[src/rtl/fetch_unit.sv]
// fetch_unit: instruction fetch front end with a 2-entry {word, pc} queue.
// Issues single outstanding 16-bit reads, queues returned words for decode,
// handles redirects (with stale-response dropping) and stops at HLT (opcode F).
// Ports:
//   clk, rst           - clock, asynchronous active-high reset
//   stall              - decode not accepting; head instruction held
//   redirect, redirect_pc - flush and refetch from redirect_pc (bit 0 forced 0)
//   mem_req, mem_addr  - one-cycle read request and word-aligned address
//   mem_valid, mem_data - read response strobe and instruction word
//   inst, inst_pc, pc_plus_two, inst_valid - head-of-queue instruction to decode
//   halted             - HLT fetched and queue drained
module fetch_unit (
  input  logic        clk,
  input  logic        rst,
  input  logic        stall,
  input  logic        redirect,
  input  logic [15:0] redirect_pc,
  output logic        mem_req,
  output logic [15:0] mem_addr,
  input  logic        mem_valid,
  input  logic [15:0] mem_data,
  output logic [15:0] inst,
  output logic [15:0] inst_pc,
  output logic [15:0] pc_plus_two,
  output logic        inst_valid,
  output logic        halted
);

  localparam int unsigned XLEN  = 16;
  localparam int unsigned CNT_W = 2;

  typedef enum logic [1:0] {IDLE, WAIT, HALT} state_t;

  state_t           state_q, state_d;
  logic [XLEN-1:0]  fetch_pc_q, fetch_pc_d;
  logic             drop_q, drop_d;
  logic [CNT_W-1:0] cnt_q, cnt_d;
  logic [XLEN-1:0]  word0_q, word0_d, word1_q, word1_d;
  logic [XLEN-1:0]  pc0_q, pc0_d, pc1_q, pc1_d;
  logic             enq, deq;

  // Queue head is always entry 0, so decode outputs come straight from flops.
  assign mem_addr    = fetch_pc_q;
  assign inst        = word0_q;
  assign inst_pc     = pc0_q;
  assign pc_plus_two = pc0_q + XLEN'(2);
  assign inst_valid  = (cnt_q != CNT_W'(0));
  assign halted      = (state_q == HALT) && (cnt_q == CNT_W'(0));

  // State register and datapath flops
  always_ff @(posedge clk or posedge rst) begin
    if (rst) begin
      state_q    <= IDLE;
      fetch_pc_q <= '0;
      drop_q     <= 1'b0;
      cnt_q      <= '0;
      word0_q    <= '0;
      word1_q    <= '0;
      pc0_q      <= '0;
      pc1_q      <= '0;
    end else begin
      state_q    <= state_d;
      fetch_pc_q <= fetch_pc_d;
      drop_q     <= drop_d;
      cnt_q      <= cnt_d;
      word0_q    <= word0_d;
      word1_q    <= word1_d;
      pc0_q      <= pc0_d;
      pc1_q      <= pc1_d;
    end
  end

  // Next-state, request and queue update logic
  always_comb begin
    state_d    = state_q;
    fetch_pc_d = fetch_pc_q;
    drop_d     = drop_q;
    cnt_d      = cnt_q;
    word0_d    = word0_q;
    word1_d    = word1_q;
    pc0_d      = pc0_q;
    pc1_d      = pc1_q;
    mem_req    = 1'b0;
    enq        = 1'b0;
    deq        = inst_valid && !stall;

    case (state_q)
      IDLE: begin
        // While a dropped response is still in flight, only wait for it.
        if (drop_q) begin
          if (mem_valid) drop_d = 1'b0;
        end else if (cnt_q != CNT_W'(2)) begin
          mem_req = 1'b1;
          state_d = WAIT;
        end
      end
      WAIT: begin
        if (mem_valid) begin
          enq        = 1'b1;
          fetch_pc_d = fetch_pc_q + XLEN'(2);
          state_d    = (mem_data[15:12] == 4'hF) ? HALT : IDLE;
        end
      end
      HALT: ;
      default: state_d = IDLE;
    endcase

    // Redirect overrides everything; a response still owed gets dropped later.
    if (redirect) begin
      mem_req    = 1'b0;
      enq        = 1'b0;
      deq        = 1'b0;
      state_d    = IDLE;
      fetch_pc_d = redirect_pc & 16'hFFFE;
      drop_d     = ((state_q == WAIT) || drop_q) && !mem_valid;
    end

    if (rst) mem_req = 1'b0;

    if (redirect) begin
      cnt_d = '0;
    end else begin
      case ({enq, deq})
        2'b10: begin
          if (cnt_q == CNT_W'(0)) begin
            word0_d = mem_data;
            pc0_d   = fetch_pc_q;
          end else begin
            word1_d = mem_data;
            pc1_d   = fetch_pc_q;
          end
          cnt_d = cnt_q + CNT_W'(1);
        end
        2'b01: begin
          word0_d = word1_q;
          pc0_d   = pc1_q;
          cnt_d   = cnt_q - CNT_W'(1);
        end
        2'b11: begin
          // Count unchanged; new word lands behind whatever remains.
          if (cnt_q == CNT_W'(1)) begin
            word0_d = mem_data;
            pc0_d   = fetch_pc_q;
          end else begin
            word0_d = word1_q;
            pc0_d   = pc1_q;
            word1_d = mem_data;
            pc1_d   = fetch_pc_q;
          end
        end
        default: ;
      endcase
    end
  end

endmodule

[config.mk]
export PLATFORM = asap7
export DESIGN_NAME = fetch_unit
export DESIGN_NICKNAME = d
export VERILOG_FILES = /design/src/rtl/fetch_unit.sv
export SDC_FILE = /design/constraint.sdc
export NUM_CORES = 1
export LEC_CHECK = 0
export BUFFER_PORTS_ARGS = -buffer_cell BUFx2_ASAP7_75t_R
export CAP_MARGIN = 10
export CORE_MARGIN = 1
export CORE_UTILIZATION = 26
export CORNER = WC
export CTS_CLUSTER_SIZE = 25
export DETAILED_ROUTE_END_ITERATION = 8
export PLACE_DENSITY = 0.57
export SLEW_MARGIN = 10
export SYNTH_ARGS = -nofsm -noshare
export SYNTH_HDL_FRONTEND = slang
export SYNTH_SLANG_ARGS = --single-unit
[constraint.sdc]
# times in ps, capacitances in fF
create_clock -name clk -period 1040 [get_ports clk]
set_input_delay 208 -clock clk [delete_from_list [all_inputs] [get_ports clk]]
set_output_delay 208 -clock clk [all_outputs]
set_load 10 [all_outputs]
[asap7_excerpts/config.mk]
# Excerpt of asap7/config.mk
# A value set with ?= is a default, which the design's own settings replace.
export DONT_USE_CELLS          = *x1p*_ASAP7* *xp*_ASAP7*
export DONT_USE_CELLS          += SDF* ICG*
export IO_PLACER_H             ?= M4
export IO_PLACER_V             ?= M5
export PLACE_DENSITY ?= 0.60
export MIN_ROUTING_LAYER       ?= M2
export MIN_CLK_ROUTING_LAYER   ?= M4
export MAX_ROUTING_LAYER       ?= M7
[asap7_excerpts/tech.lef]
# Excerpt of asap7/lef/asap7_tech_1x_201209.lef
LAYER M2
  TYPE ROUTING ;
  DIRECTION HORIZONTAL ;
  WIDTH 0.018 ;
  PITCH 0.045 0.036 ;
END M2
LAYER M3
  TYPE ROUTING ;
  DIRECTION VERTICAL ;
  PITCH 0.036 ;
  WIDTH 0.018 ;
END M3
LAYER M4
  TYPE ROUTING ;
  DIRECTION HORIZONTAL ;
  PITCH 0.048 ;
  WIDTH 0.024 ;
END M4
LAYER M5
  TYPE ROUTING ;
  DIRECTION VERTICAL ;
  PITCH 0.048 ;
  WIDTH 0.024 ;
END M5
LAYER M6
  TYPE ROUTING ;
  DIRECTION HORIZONTAL ;
  PITCH 0.064 ;
  WIDTH 0.032 ;
END M6
LAYER M7
  TYPE ROUTING ;
  DIRECTION VERTICAL ;
  PITCH 0.064 ;
  WIDTH 0.032 ;
  TYPE ROUTING ;
  DIRECTION VERTICAL ;
END M7
# Excerpt of asap7/lef/asap7sc7p5t_28_R_1x_220121a.lef
SITE asap7sc7p5t
  CLASS CORE ;
  SIZE 0.054 BY 0.270 ;
END asap7sc7p5t
[asap7_excerpts/setRC.tcl]
# Excerpt of asap7/setRC.tcl
# Resistance in kohm and capacitance in fF, per um of wire. Final timing uses extracted values instead.
set_layer_rc -layer M2 -resistance 4.62311E-02 -capacitance 1.84542E-01
set_layer_rc -layer M3 -resistance 3.63251E-02 -capacitance 1.53955E-01
set_layer_rc -layer M4 -resistance 2.03083E-02 -capacitance 1.89434E-01
set_layer_rc -layer M5 -resistance 1.93005E-02 -capacitance 1.71593E-01
set_layer_rc -layer M6 -resistance 1.18619E-02 -capacitance 1.76146E-01
set_layer_rc -layer M7 -resistance 1.25311E-02 -capacitance 1.47030E-01
set_wire_rc -signal -resistance 3.23151E-02 -capacitance 1.73323E-01
set_wire_rc -clock -resistance 5.13971E-02 -capacitance 1.44549E-01
[asap7_excerpts/cells.lib]
/* An excerpt, not the whole library; the values are those that the flow read. It holds, for a
   selection of cell families, the type with the most total area after synthesis of run 1. It also
   covers part of the worst setup path after layout of run 1. Delay tables are given for some arcs
   of that path, cut to the rows and columns near its slews and loads. Of an arc's conditions, only
   those that set its delay on the path are kept. The other tables are samples, cut to their first
   index points. All files have the units and conditions of the first. Other cells, attributes and
   tables are omitted. */
/* asap7/lib/NLDM/asap7sc7p5t_AO_RVT_SS_nldm_211120.lib.gz */
library (asap7sc7p5t_AO_RVT_SS_nldm_211120) {
  delay_model : table_lookup;
  capacitive_load_unit (1,ff);
  leakage_power_unit : "1pW";
  time_unit : "1ps";
  voltage_unit : "1V";
  nom_temperature : 100;
  nom_voltage : 0.63;
  operating_conditions (PVT_0P63V_100C) {
    process : 1;
    temperature : 100;
    voltage : 0.63;
  }
  cell (AO21x1_ASAP7_75t_R) {
    area : 0.08748;
    leakage_power () {
      value : 1595.57;
    }
    pin (Y) {
      direction : output;
      function : "(A1 * A2) + (B)";
    }
    pin (A1) {
      direction : input;
      capacitance : 0.514506;
      rise_capacitance : 0.514506;
      fall_capacitance : 0.50706;
    }
    pin (A2) {
      direction : input;
      capacitance : 0.528252;
      rise_capacitance : 0.528014;
      fall_capacitance : 0.528252;
    }
    pin (B) {
      direction : input;
      capacitance : 0.529141;
      rise_capacitance : 0.525341;
      fall_capacitance : 0.529141;
    }
  }
}
/* asap7/lib/NLDM/asap7sc7p5t_INVBUF_RVT_SS_nldm_220122.lib.gz */
library (asap7sc7p5t_INVBUF_RVT_SS_nldm_211120) {
  lu_table_template (delay_template_7x7_x1) {
    variable_1 : input_net_transition;
    variable_2 : total_output_net_capacitance;
  }
  cell (BUFx2_ASAP7_75t_R) {
    area : 0.0729;
    pin (Y) {
      direction : output;
      function : "A";
      timing () {
        related_pin : "A";
        timing_sense : positive_unate;
        timing_type : combinational;
        cell_rise (delay_template_7x7_x1) {
          index_1 ("10, 20, 40");
          index_2 ("2.88, 5.76, 11.52");
          values ( \
            "31.6256, 41.1868, 59.9505", \
            "35.1704, 44.8399, 63.53", \
            "41.9959, 51.6744, 70.2806" \
          );
        }
      }
    }
    pin (A) {
      direction : input;
      capacitance : 0.5065;
      rise_capacitance : 0.5065;
      fall_capacitance : 0.506375;
    }
  }
}
/* asap7/lib/NLDM/asap7sc7p5t_OA_RVT_SS_nldm_211120.lib.gz */
library (asap7sc7p5t_OA_RVT_SS_nldm_211120) {
  power_lut_template (power_template_7x7_x1) {
    variable_1 : input_transition_time;
    variable_2 : total_output_net_capacitance;
  }
  cell (OAI22x1_ASAP7_75t_R) {
    area : 0.1458;
    leakage_power () {
      value : 2409.13;
    }
    pin (Y) {
      direction : output;
      function : "(!A1 * !A2) + (!B1 * !B2)";
      internal_power () {
        related_pin : "B2";
        when : "(!A1 * A2 * !B1)";
        rise_power (power_template_7x7_x1) {
          index_1 ("5, 10");
          index_2 ("0.72, 1.44, 2.88");
          values ( \
            "0.296394, 0.297333, 0.29817", \
            "0.29278, 0.29326, 0.295297" \
          );
        }
      }
    }
    pin (A1) {
      direction : input;
      capacitance : 0.986373;
      rise_capacitance : 0.978498;
      fall_capacitance : 0.986373;
    }
    pin (A2) {
      direction : input;
      capacitance : 1.12479;
      rise_capacitance : 1.12479;
      fall_capacitance : 1.12278;
    }
    pin (B1) {
      direction : input;
      capacitance : 0.900174;
      rise_capacitance : 0.900174;
      fall_capacitance : 0.897666;
    }
    pin (B2) {
      direction : input;
      capacitance : 1.03847;
      rise_capacitance : 1.03847;
      fall_capacitance : 1.02743;
    }
  }
}
/* asap7/lib/NLDM/asap7sc7p5t_SEQ_RVT_SS_nldm_220123.lib */
library (asap7sc7p5t_SEQ_RVT_SS_nldm_220123) {
  lu_table_template (delay_template_7x7) {
    variable_1 : input_net_transition;
    variable_2 : total_output_net_capacitance;
  }
  power_lut_template (passive_power_template_7x1) {
    variable_1 : input_transition_time;
  }
  cell (DFFASRHQNx1_ASAP7_75t_R) {
    area : 0.37908;
    leakage_power () {
      value : 4004.39;
    }
    pin (QN) {
      direction : output;
      function : "IQN";
      timing () {
        related_pin : "CLK";
        timing_sense : non_unate;
        timing_type : rising_edge;
        cell_fall (delay_template_7x7) {
          index_1 ("10, 20, 40");
          index_2 ("2.88, 5.76");
          values ( \
            "105.75, 126.286", \
            "109.433, 129.978", \
            "116.347, 136.878" \
          );
        }
      }
    }
    pin (CLK) {
      direction : input;
      capacitance : 0.433982;
      rise_capacitance : 0.433982;
      fall_capacitance : 0.433396;
      internal_power () {
        when : "(!D * !RESETN * !SETN * !QN)";
        rise_power (passive_power_template_7x1) {
          index_1 ("5, 10");
          values ( \
            "0.212268, 0.210696" \
          );
        }
      }
    }
    pin (D) {
      direction : input;
      capacitance : 0.527811;
      rise_capacitance : 0.527811;
      fall_capacitance : 0.521693;
    }
    pin (RESETN) {
      direction : input;
      capacitance : 0.704025;
      rise_capacitance : 0.704025;
      fall_capacitance : 0.701066;
    }
    pin (SETN) {
      direction : input;
      capacitance : 1.02641;
      rise_capacitance : 1.02641;
      fall_capacitance : 1.0259;
    }
    ff (IQN,IQNN) {
      clear : "!SETN";
      clocked_on : "CLK";
      next_state : "!D";
      preset : "!RESETN";
    }
  }
}
/* asap7/lib/NLDM/asap7sc7p5t_SIMPLE_RVT_SS_nldm_211120.lib.gz */
library (asap7sc7p5t_SIMPLE_RVT_SS_nldm_211120) {
  lu_table_template (delay_template_7x7_x1) {
    variable_1 : input_net_transition;
    variable_2 : total_output_net_capacitance;
  }
  cell (AND2x2_ASAP7_75t_R) {
    area : 0.08748;
    leakage_power () {
      value : 2258.46;
    }
    pin (Y) {
      direction : output;
      function : "(A * B)";
    }
    pin (A) {
      direction : input;
      capacitance : 0.447496;
      rise_capacitance : 0.447496;
      fall_capacitance : 0.437154;
    }
    pin (B) {
      direction : input;
      capacitance : 0.490388;
      rise_capacitance : 0.489888;
      fall_capacitance : 0.490388;
    }
  }
  cell (NAND2x1_ASAP7_75t_R) {
    area : 0.08748;
    leakage_power () {
      value : 1019.9;
    }
    pin (Y) {
      direction : output;
      function : "(!A) + (!B)";
    }
    pin (A) {
      direction : input;
      capacitance : 0.924899;
      rise_capacitance : 0.924899;
      fall_capacitance : 0.89242;
    }
    pin (B) {
      direction : input;
      capacitance : 0.924444;
      rise_capacitance : 0.924352;
      fall_capacitance : 0.924444;
    }
  }
  cell (NOR2x1_ASAP7_75t_R) {
    area : 0.08748;
    pin (Y) {
      direction : output;
      function : "(!A * !B)";
      timing () {
        related_pin : "B";
        timing_sense : negative_unate;
        timing_type : combinational;
        cell_rise (delay_template_7x7_x1) {
          index_1 ("20, 40");
          index_2 ("0.72, 1.44, 2.88");
          values ( \
            "16.5138, 21.2471, 30.6211", \
            "20.4932, 26.8619, 36.9603" \
          );
        }
      }
    }
    pin (A) {
      direction : input;
      capacitance : 0.940205;
      rise_capacitance : 0.913092;
      fall_capacitance : 0.940205;
    }
    pin (B) {
      direction : input;
      capacitance : 0.955654;
      rise_capacitance : 0.955654;
      fall_capacitance : 0.953931;
    }
  }
  cell (OR5x2_ASAP7_75t_R) {
    area : 0.13122;
    pin (Y) {
      direction : output;
      function : "(A) + (B) + (C) + (D) + (E)";
      timing () {
        related_pin : "A";
        timing_sense : positive_unate;
        timing_type : combinational;
        cell_fall (delay_template_7x7_x1) {
          index_1 ("80, 160");
          index_2 ("2.88, 5.76, 11.52");
          values ( \
            "98.7626, 111.295, 131.088", \
            "116.708, 129.499, 149.549" \
          );
        }
      }
      timing () {
        related_pin : "E";
        timing_sense : positive_unate;
        timing_type : combinational;
        cell_fall (delay_template_7x7_x1) {
          index_1 ("20, 40, 80");
          index_2 ("1.44, 2.88, 5.76");
          values ( \
            "89.7898, 97.9336, 110.562", \
            "92.9012, 101.055, 113.648", \
            "98.0147, 106.168, 118.725" \
          );
        }
      }
    }
    pin (A) {
      direction : input;
      capacitance : 0.482378;
      rise_capacitance : 0.482378;
      fall_capacitance : 0.475361;
    }
    pin (B) {
      direction : input;
      capacitance : 0.432073;
      rise_capacitance : 0.428502;
      fall_capacitance : 0.432073;
    }
    pin (C) {
      direction : input;
      capacitance : 0.430421;
      rise_capacitance : 0.424835;
      fall_capacitance : 0.430421;
    }
    pin (D) {
      direction : input;
      capacitance : 0.432765;
      rise_capacitance : 0.425255;
      fall_capacitance : 0.432765;
    }
    pin (E) {
      direction : input;
      capacitance : 0.470521;
      rise_capacitance : 0.460639;
      fall_capacitance : 0.470521;
    }
  }
  cell (XNOR2x1_ASAP7_75t_R) {
    area : 0.17496;
    pin (Y) {
      direction : output;
      function : "(A * B) + (!A * !B)";
      timing () {
        related_pin : "B";
        timing_sense : positive_unate;
        timing_type : combinational;
        when : "A";
        cell_rise (delay_template_7x7_x1) {
          index_1 ("10, 20, 40");
          index_2 ("0.72, 1.44");
          values ( \
            "29.1746, 32.4205", \
            "31.7014, 34.9456", \
            "36.5161, 39.725" \
          );
        }
      }
    }
    pin (A) {
      direction : input;
      capacitance : 1.3931;
      rise_capacitance : 1.38115;
      fall_capacitance : 1.3931;
    }
    pin (B) {
      direction : input;
      capacitance : 1.40192;
      rise_capacitance : 1.39616;
      fall_capacitance : 1.40192;
    }
  }
}
# Cells and area after synthesis of run 1, for the excerpt's cell types
# synth_cell_usage
cell_type	n	area_um2
DFFASRHQNx1	82	31.085
OAI22x1	32	4.666
AO21x1	53	4.636
NAND2x1	37	3.237
AND2x2	32	2.799
BUFx2	32	2.333
NOR2x1	18	1.575
XNOR2x1	4	0.700
OR5x2	3	0.394
types not in the excerpt (18)	160	14.055
all cells	453	65.479

# Slew, load and delay along the final worst setup path of run 1
# Extracted parasitics: loads include the wires, and delays are computed at the effective capacitance, not at the whole load.
# layout_launch
path_type	reg2out
launch_clock_arrival_ps	93.6
# layout_path_arcs
cell_type	pins	edge_in_out	wire_delay_in_ps	input_transition_ps	load_cap_fF	cell_delay_ps
DFFASRHQNx1	CLK to QN	rise to fall	0.0	37.2	5.16	131.2
OR5x2	A to Y	fall to fall	0.3	84.9	3.97	104.0
OR5x2	E to Y	fall to fall	1.4	49.3	3.26	103.7
OR5x2	E to Y	fall to fall	0.6	43.7	2.03	96.6
NOR2x1	B to Y	fall to rise	0.2	35.9	1.41	25.5
XNOR2x1	B to Y	rise to rise	0.1	35.4	0.55	34.6
BUFx2	A to Y	rise to rise	0.0	33.6	10.15	63.3
# layout_capture
arrival_ps	655.9
t_required_ps	832.0
setup_slack_ps	176.1

==> impl_metrics.env, run 1 <==
export IMPL_ctsHoldBuffers=0
export IMPL_nNetsFinal=656
export IMPL_cts_buffer_depth=2
export IMPL_slew_viol_final=0
export IMPL_clk_pin_slew_worst_paths_ps=37
export IMPL_m2_length_um=589
export IMPL_post_route_period_util=0.831
export IMPL_finalSetupTns_ps=0
export IMPL_slew_headroom=0.225
export IMPL_rr_worst_depth=6
export IMPL_start_util=0.264
export IMPL_synth_common_cells="DFFASRHQNx1, INVx1, AO21x1"
export IMPL_detailed_place_area_um2=77.9
export IMPL_drv_cap=0
export IMPL_dr_pass1_iters=3
export IMPL_grt_max_degree=53
export IMPL_dieArea_um2=319
export IMPL_m3_length_um=676
export IMPL_drt_initial_drc_count=92
export IMPL_r2r_setup_slack_ps=474
export IMPL_r2r_start="cnt_q[1]"
export IMPL_mappedNetlistArea_um2=65.5
export IMPL_grt_use_total=0.0548
export IMPL_reg2reg_to="inst[15]"
export IMPL_synth_main_ff_cell="DFFASRHQNx1"
export IMPL_ys_seq_elements=82
export IMPL_setup_violations=0
export IMPL_worst_slew_pin_slew_ps=248
export IMPL_area_growth_pct=22.0
export IMPL_path_max_fanout=6
export IMPL_fin_area_um2=79.9
export IMPL_highest_layer="M5"
export IMPL_grt_ovfl_total=0
export IMPL_p_per_area_nw_per_um2=3880
export IMPL_avgRoutedWirePerCell_um=1.94
export IMPL_status="finished clean"
export IMPL_worstSetupEndpointType="output port"
export IMPL_cts_buffers=9
export IMPL_chipWidth_um=17.9
export IMPL_finalWirelength_mm=1.44
export IMPL_drc_errors=0
export IMPL_dr_wl_m4_um=106
export IMPL_postCtsSetupBuffers=0
export IMPL_multi_input_area_um2=29.6
export IMPL_hold_class="reg -> reg"
export IMPL_finalWorstSetupSlack_ps=176
export IMPL_clock_latency_ps=95
export IMPL_synth_top_cell_area_share=0.475
export IMPL_grt_pass1_vias=4164
export IMPL_yosysWarnings=1
export IMPL_yosysTopAreaCell="DFFASRHQNx1"
export IMPL_n_antenna_cell=0
export IMPL_io_pins=104
export IMPL_fin_skew_ps=7.55
export IMPL_peakVddDrop_mv=1.86
export IMPL_yosysUniqueCellTypes=27
export IMPL_viasPerCell=6.20
export IMPL_routabilityCongestion=0.535
export IMPL_core_um2=248
export IMPL_rsz0062_at_grt="false"
export IMPL_routed_via_count=4589
export IMPL_worstSetupPathType="reg -> out"
export IMPL_ant_nets=0
export IMPL_min_period_ps=864
export IMPL_worstPathRequired_ps=832
export IMPL_clkSinkCount=82
export IMPL_area_sequential_um2=31.1
export IMPL_cts_root_buf="BUFx4"
export IMPL_yosys_top_cells_area="DFFASRHQNx1, OAI22x1, AO21x1"
export IMPL_n_fill_cell=1245
export IMPL_setup_worst_path_start="inst_pc[1]"
export IMPL_tritoncts="done"
export IMPL_synth_area_per_cell_um2=0.145
export IMPL_netlist_instances=453
export IMPL_finalHoldViolations=0
export IMPL_drive_gt1_frac=0.353
export IMPL_cts_repair_resized=0
export IMPL_num_rows=58
export IMPL_cp_arrival_ps=656
export IMPL_dpl_hpwl_mm=1.04
export IMPL_die_y_um=17.9
export IMPL_max_freq_ghz=1.16
export IMPL_place_ws_ps=274
export IMPL_timing_hold_ws_ps=81.8
export IMPL_ctsHtreeMaxLevel=3
export IMPL_cp_endpoint="pc_plus_two[15]"
export IMPL_start_kind="register"
export IMPL_leakagePower_nw=728
export IMPL_grt_pass1_wl_mm=2.21
export IMPL_io_buffers=99
export IMPL_async_reset_ff_frac=1.00
export IMPL_synth_most_common_cell="DFFASRHQNx1"
export IMPL_seq_area_frac_synth=0.475
## flip-flops by register name (all words and copies together) (netlist names)
register  count
inst_pc      15
pc1_q        15
inst         16
mem_addr     15
cnt_q         2
state_q       2
drop_q        1
word1_q      16
## where the power goes
part           switching [mW]  internal [mW]  total (mW)
Combinational           0.102         0.0474       0.150
Sequential             0.0182         0.0906       0.109
Clock                  0.0252         0.0257      0.0508
## stage by stage
step                      std cells  utilization  total power, mW
after floorplan                 536            -            0.233
after global placement          724        0.315            0.262
after detailed placement        724        0.315            0.263
after CTS                       740        0.322            0.313
after global routing            740        0.322            0.320
final                           740        0.322            0.310
## cell usage in the layout (no fill, tap or decap), types with 6 or more instances in the layout
cell,instances
NOR2x1,18
OAI22x1,32
BUFx2,102
BUFx4,9
INVx1,53
OAI21x1,6
AND3x1,8
OR3x1,13
OA21x2,36
XNOR2x2,17
AND2x2,32
TIEHIx1,82
NAND2x1,37
DFFASRHQNx1,82
AO21x1,51
## final cells by class
cell class / count / area share
clock buffer: 14 / 0.0223
clock inverter: 2 / 0.00219
inverter: 54 / 0.0301
multi-input combinational: 283 / 0.371
sequential: 82 / 0.389
tap: 116 / 0.0423
tie: 85 / 0.0465
timing repair buffer: 104 / 0.0965
## layer usage
layer / global-route usage / vias up
M6: 0 / 0
M5: 0.0214 / 0
M1: - / 1741
M2: 0.124 / 2565
M4: 0.0189 / 76
M7: 0 / -
M3: 0.105 / 207
## logic make-up (layout without fill, tap and decap cells)
group / after synthesis / in the layout / share of synthesized area
AO/OA/AOI/OAI: 131 / 131 / 0.216
XOR/XNOR: 22 / 22 / 0.0548
buffers and inverters: 86 / 174 / 0.0717
flip-flops: 82 / 82 / 0.475
other: 2 / 85 / 0.00134
AND/OR/NAND/NOR: 130 / 130 / 0.181
## critical path: stages (launching register included)
cell,delay (ps)
DFFASRHQNx1,131
OR5x2,104
OR5x2,104
OR5x2,97
NOR2x1,25
XNOR2x1,35
BUFx2,63
## worst min path at each step
stage | startpoint | endpoint | slack (ps) | cells after the start
after floorplan | inst[10] | inst[10] | 80 | 1
after global placement | inst[0] | inst[0] | 83 | 1
after detailed placement | inst[12] | inst[12] | 83 | 1
after CTS | inst[12] | inst[12] | 83 | 1
after global routing | inst[2] | inst[2] | 85 | 1
final | inst[2] | inst[2] | 82 | 1
No activity file was read; power rests on OpenSTA's default activity.
==> inputs of run 2 (changes only) <==
==> constraint.sdc (replaced) <==
# times in ps, capacitances in fF
create_clock -name clk -period 890 [get_ports clk]
set_input_delay 178 -clock clk [delete_from_list [all_inputs] [get_ports clk]]
set_output_delay 178 -clock clk [all_outputs]
set_load 10 [all_outputs]
==> run 2 against run 1 <==
Against the previous run: highest routed layer unchanged; routed wire length is 1.5% higher; register-to-register slack worse by 130 ps; combinational power is 17% higher; critical endpoint unchanged.
==> impl_metrics.env, run 2 (synthesis results as in run 1) <==
export IMPL_r2r_setup_slack_ps=345
export IMPL_drt_initial_drc_count=79
export IMPL_slew_viol_final=0
export IMPL_clkSinkCount=82
export IMPL_finalWorstSetupSlack_ps=56.7
export IMPL_rsz0062_at_grt="false"
export IMPL_routed_via_count=4565
export IMPL_drv_cap=0
export IMPL_hold_class="reg -> reg"
export IMPL_setup_violations=0
export IMPL_fin_skew_ps=8.50
export IMPL_clk_pin_slew_worst_paths_ps=44
export IMPL_min_from="inst[7]"
export IMPL_finalSetupTns_ps=0
export IMPL_start_kind="register"
export IMPL_grt_pass1_vias=4229
export IMPL_chipWidth_um=17.9
export IMPL_grt_max_degree=48
export IMPL_layout_commonest_cell="BUFx2"
export IMPL_grt_use_total=0.0560
export IMPL_ant_nets=0
export IMPL_avgRoutedWirePerCell_um=1.97
export IMPL_final_cell_mix="BUFx2, DFFASRHQNx1, TIEHIx1"
export IMPL_cts_buffers=9
export IMPL_dr_pass1_iters=3
export IMPL_path_max_fanout=5
export IMPL_holdPathStages=1
export IMPL_io_buffers=99
export IMPL_drc_errors=0
export IMPL_n_antenna_cell=0
export IMPL_finalWirelength_mm=1.46
export IMPL_finalHoldViolations=0
export IMPL_cp_arrival_ps=655
export IMPL_io_pins=104
export IMPL_core_um2=248
export IMPL_rr_worst_depth=6
export IMPL_place_ws_ps=161
export IMPL_ctsHtreeMaxLevel=3
export IMPL_r2r_start="cnt_q[1]"
export IMPL_leakagePower_nw=725
export IMPL_drive_gt1_frac=0.353
export IMPL_nNetsFinal=656
export IMPL_slew_headroom=0.233
export IMPL_routabilityCongestion=0.538
export IMPL_post_route_period_util=0.936
export IMPL_cts_buffer_depth=2
export IMPL_grt_pass1_wl_mm=2.24
export IMPL_reg2reg_to="inst[12]"
export IMPL_peakVddDrop_mv=1.64
export IMPL_area_growth_pct=21.8
export IMPL_dpl_hpwl_mm=1.05
export IMPL_cts_repair_resized=0
export IMPL_max_freq_ghz=1.20
export IMPL_worstSetupEndpointType="output port"
export IMPL_min_to="inst[7]"
export IMPL_die_y_um=17.9
export IMPL_postCtsSetupBuffers=0
export IMPL_clock_latency_ps=97
export IMPL_grt_ovfl_total=0
export IMPL_viasPerCell=6.17
export IMPL_worst_slew_pin_slew_ps=245
export IMPL_min_period_ps=833
export IMPL_dieArea_um2=319
export IMPL_start_util=0.264
export IMPL_worstPathRequired_ps=712
export IMPL_num_rows=58
export IMPL_status="finished clean"
export IMPL_worstSetupPathType="reg -> out"
export IMPL_tritoncts="done"
export IMPL_ctsHoldBuffers=0
export IMPL_cts_root_buf="BUFx4"
export IMPL_p_per_area_nw_per_um2=4510
-- run 2: cell count changes in the layout (fill, tap and decap cells not counted), sizes merged --
cell / before / now
BUF: 118 / 117
INV: 56 / 57
-- run 2: cell type report --
cell class | count | area (µm²)
flip-flops and latches | 82 | 31.1
tie cells | 85 | 3.72
clock inverters | 3 | 0.233
fillers | 1230 | 168
repair buffers | 104 | 7.70
inverters | 54 | 2.41
well taps | 116 | 3.38
clock buffers | 13 | 1.57
multi-input cells | 283 | 29.6
-- run 2: where the power goes --
part	leakage (nW)	switching [mW]	internal (mW)
Combinational	488	0.121	0.0553
Sequential	206	0.0212	0.106
Clock	31.1	0.0297	0.0266
Total	725	0.171	0.188
-- run 2: critical path, stage by stage (launching register included) --
cell and delay, ps:
DFFASRHQNx1 127, OR5x2 106, OR5x2 103, OR5x2 97, NOR2x1 26, XNOR2x1 35, BUFx2 63
-- run 2: worst max path at each step --
stage,from,endpoint,slack (ps)
2_1_floorplan,inst_pc[1],pc_plus_two[15],146
3_3_place_gp,inst_pc[2],pc_plus_two[15],161
3_5_place_dp,inst_pc[2],pc_plus_two[15],161
4_1_cts,inst_pc[2],pc_plus_two[15],48
5_1_grt,inst_pc[2],pc_plus_two[15],33
6_report,inst_pc[2],pc_plus_two[15],57
-- run 2: stage by stage --
stage	utilization	cells	hold WS (ps)	total power [mW]	cell area (µm²)
6_report	0.322	740	81.7	0.360	79.7
5_1_grt	0.322	740	84.7	0.372	79.7
4_1_cts	0.322	740	82.6	0.363	79.7
3_5_place_dp	0.315	724	83.0	0.307	77.9
3_3_place_gp	0.315	724	82.4	0.307	77.9
2_1_floorplan	-	536	79.6	0.271	69.1
-- run 2: layer usage --
metal,track usage,vias to the layer above,routed length [µm]
M5,0.0198,0,56
M3,0.107,221,691
M1,-,1742,-
M7,0,-,0
M2,0.131,2526,604
M4,0.0173,76,106
M6,0,0,0
==> inputs of run 3 (changes only) <==
--- a/config.mk
+++ b/config.mk
@@ -13,6 +13,7 @@
 export CTS_CLUSTER_SIZE = 25
 export DETAILED_ROUTE_END_ITERATION = 8
 export PLACE_DENSITY = 0.57
+export RECOVER_POWER = 50
 export SLEW_MARGIN = 10
 export SYNTH_ARGS = -nofsm -noshare
 export SYNTH_HDL_FRONTEND = slang
==> run 3 against run 2 <==
Against the previous run: the flow now finishes with violations (max-slew violations); via count decreased by 0.13%; sequential power about the same; global-route usage unchanged; hold slack unchanged; design area about the same; fmax about the same; routed wire length about the same; die area unchanged; critical path type unchanged; critical endpoint unchanged; largest power group unchanged.
==> impl_metrics.env, run 3 (synthesis results as in run 1) <==
export IMPL_status="complete, but fails checks"
export IMPL_violations="max-slew violations"
export IMPL_grt_ovfl_total=0
export IMPL_r2r_start="cnt_q[0]"
export IMPL_min_from="inst[7]"
export IMPL_cts_buffers=9
export IMPL_path_buf_inv=1
export IMPL_grt_pass1_wl_mm=2.24
export IMPL_rsz0062_at_grt="false"
export IMPL_finalPower_mw=0.360
export IMPL_routed_via_count=4559
export IMPL_p_per_area_nw_per_um2=4520
export IMPL_m3_length_um=690
export IMPL_cts_buffer_depth=2
export IMPL_drc_errors=0
export IMPL_viasPerCell=6.16
export IMPL_dieArea_um2=319
export IMPL_dpl_hpwl_mm=1.05
export IMPL_peakVddDrop_mv=1.64
export IMPL_grt_use_total=0.0560
export IMPL_min_period_ps=833
export IMPL_start_kind="register"
export IMPL_worst_slew_pin_slew_ps=509
export IMPL_path_max_fanout=5
export IMPL_fin_skew_ps=8.50
export IMPL_cts_root_buf="BUFx4"
export IMPL_slew_viol_final=120
export IMPL_clkSinkCount=82
export IMPL_slew_headroom=-0.591
export IMPL_worstPathCellList="OR5x2, OR5x2, OR5x2, NOR2x1, XNOR2x1, BUFx2"
export IMPL_drv_cap=0
export IMPL_worstSetupEndpointType="output port"
export IMPL_dr_pass1_iters=3
export IMPL_area_growth_pct=21.7
export IMPL_clock_latency_ps=97
export IMPL_nNetsFinal=656
export IMPL_chipWidth_um=17.9
export IMPL_post_route_period_util=0.936
export IMPL_routabilityCongestion=0.538
export IMPL_fin_cells=740
export IMPL_max_freq_ghz=1.20
export IMPL_io_buffers=99
export IMPL_dr_wl_m4_um=106
export IMPL_ant_nets=0
export IMPL_finalWirelength_mm=1.46
export IMPL_setup_violations=0
export IMPL_grt_pass1_vias=4229
export IMPL_num_rows=58
export IMPL_rr_worst_depth=5
export IMPL_ctsHtreeMaxLevel=3
export IMPL_crit_top_cell="OR5x2"
export IMPL_grt_max_degree=48
export IMPL_finalHoldViolations=0
export IMPL_setup_worst_path_start="inst_pc[2]"
export IMPL_place_inst=724
export IMPL_n_antenna_cell=0
export IMPL_die_y_um=17.9
export IMPL_layout_commonest_cell="BUFx2"
export IMPL_cp_top_family="simple AND/OR/NAND/NOR gates"
export IMPL_cts_repair_resized=0
export IMPL_worstSetupPathType="reg -> out"
export IMPL_n_fill_cell=1230
export IMPL_postCtsSetupBuffers=0
export IMPL_path_depth=6
export IMPL_final_cell_mix="BUFx2, DFFASRHQNx1, TIEHIx1"
export IMPL_worstPathRequired_ps=712
export IMPL_start_util=0.264
export IMPL_drive_gt1_frac=0.349
export IMPL_avgRoutedWirePerCell_um=1.97
export IMPL_leakagePower_nw=723
export IMPL_clk_pin_slew_worst_paths_ps=44
export IMPL_core_um2=248
export IMPL_max_stage_delay_ps=127
export IMPL_ctsHoldBuffers=0
export IMPL_m2_length_um=605
export IMPL_finalSetupTns_ps=0
export IMPL_io_pins=104
export IMPL_drt_initial_drc_count=79
export IMPL_holdPathStages=1
export IMPL_slowest_stage="DFFASRHQNx1"
export IMPL_hold_class="reg -> reg"
export IMPL_tritoncts="done"
export IMPL_cp_arrival_ps=655
-- run 3: worst reg2reg max path, stage by stage, from the launching register on --
cell and delay, ps:
DFFASRHQNx1 111, INVx1 48, NAND2x1 48, AO21x1 231, BUFx6f 122, OA21x2 60
-- run 3: where the power goes --
part           internal, mW  total [mW]  switching, mW
sequential            0.106       0.127         0.0212
combinational        0.0554       0.176          0.121
clock                0.0266      0.0563         0.0297
total                 0.188       0.360          0.171
-- run 3: final cells by class --
class | count | area, µm² | area share
tie cells | 85 | 3.72 | 0.0467
inverters | 54 | 2.36 | 0.0296
well taps | 116 | 3.38 | 0.0425
flip-flops and latches | 82 | 31.1 | 0.390
clock buffers | 13 | 1.57 | 0.0198
clock inverters | 3 | 0.233 | 0.00293
multi-input cells | 283 | 29.6 | 0.372
repair buffers | 104 | 7.68 | 0.0964
-- run 3: path summary, 6_finish.rpt --
kind	slack (ps)	to
hold reg to reg	82	inst[7]
setup / recovery	57	pc_plus_two[15]
max in group asynchronous	345	cnt_q[1]
hold / removal	82	inst[7]
setup reg to reg	243	word1_q[3]
min in group asynchronous	221	word1_q[6]
-- run 3: through the flow --
stage | instance area (µm²) | hold slack (ps) | util | setup slack [ps]
after CTS | 79.7 | 82.6 | 0.322 | 48.2
after global routing | 79.7 | 84.7 | 0.322 | 32.5
after detailed placement | 77.9 | 83.0 | 0.315 | 161
final | 79.7 | 81.7 | 0.322 | 56.7
after floorplan | 69.1 | 79.6 | - | 146
after global placement | 77.9 | 82.4 | 0.315 | 161
-- run 3: metal layers --
| layer | part of all wire | track usage |
|---|---|---|
| M4 | 0.073 | 0.0173 |
| M6 | 0 | 0 |
| M5 | 0.038 | 0.0198 |
| M7 | 0 | 0 |
| M3 | 0.47 | 0.107 |
| M2 | 0.41 | 0.131 |
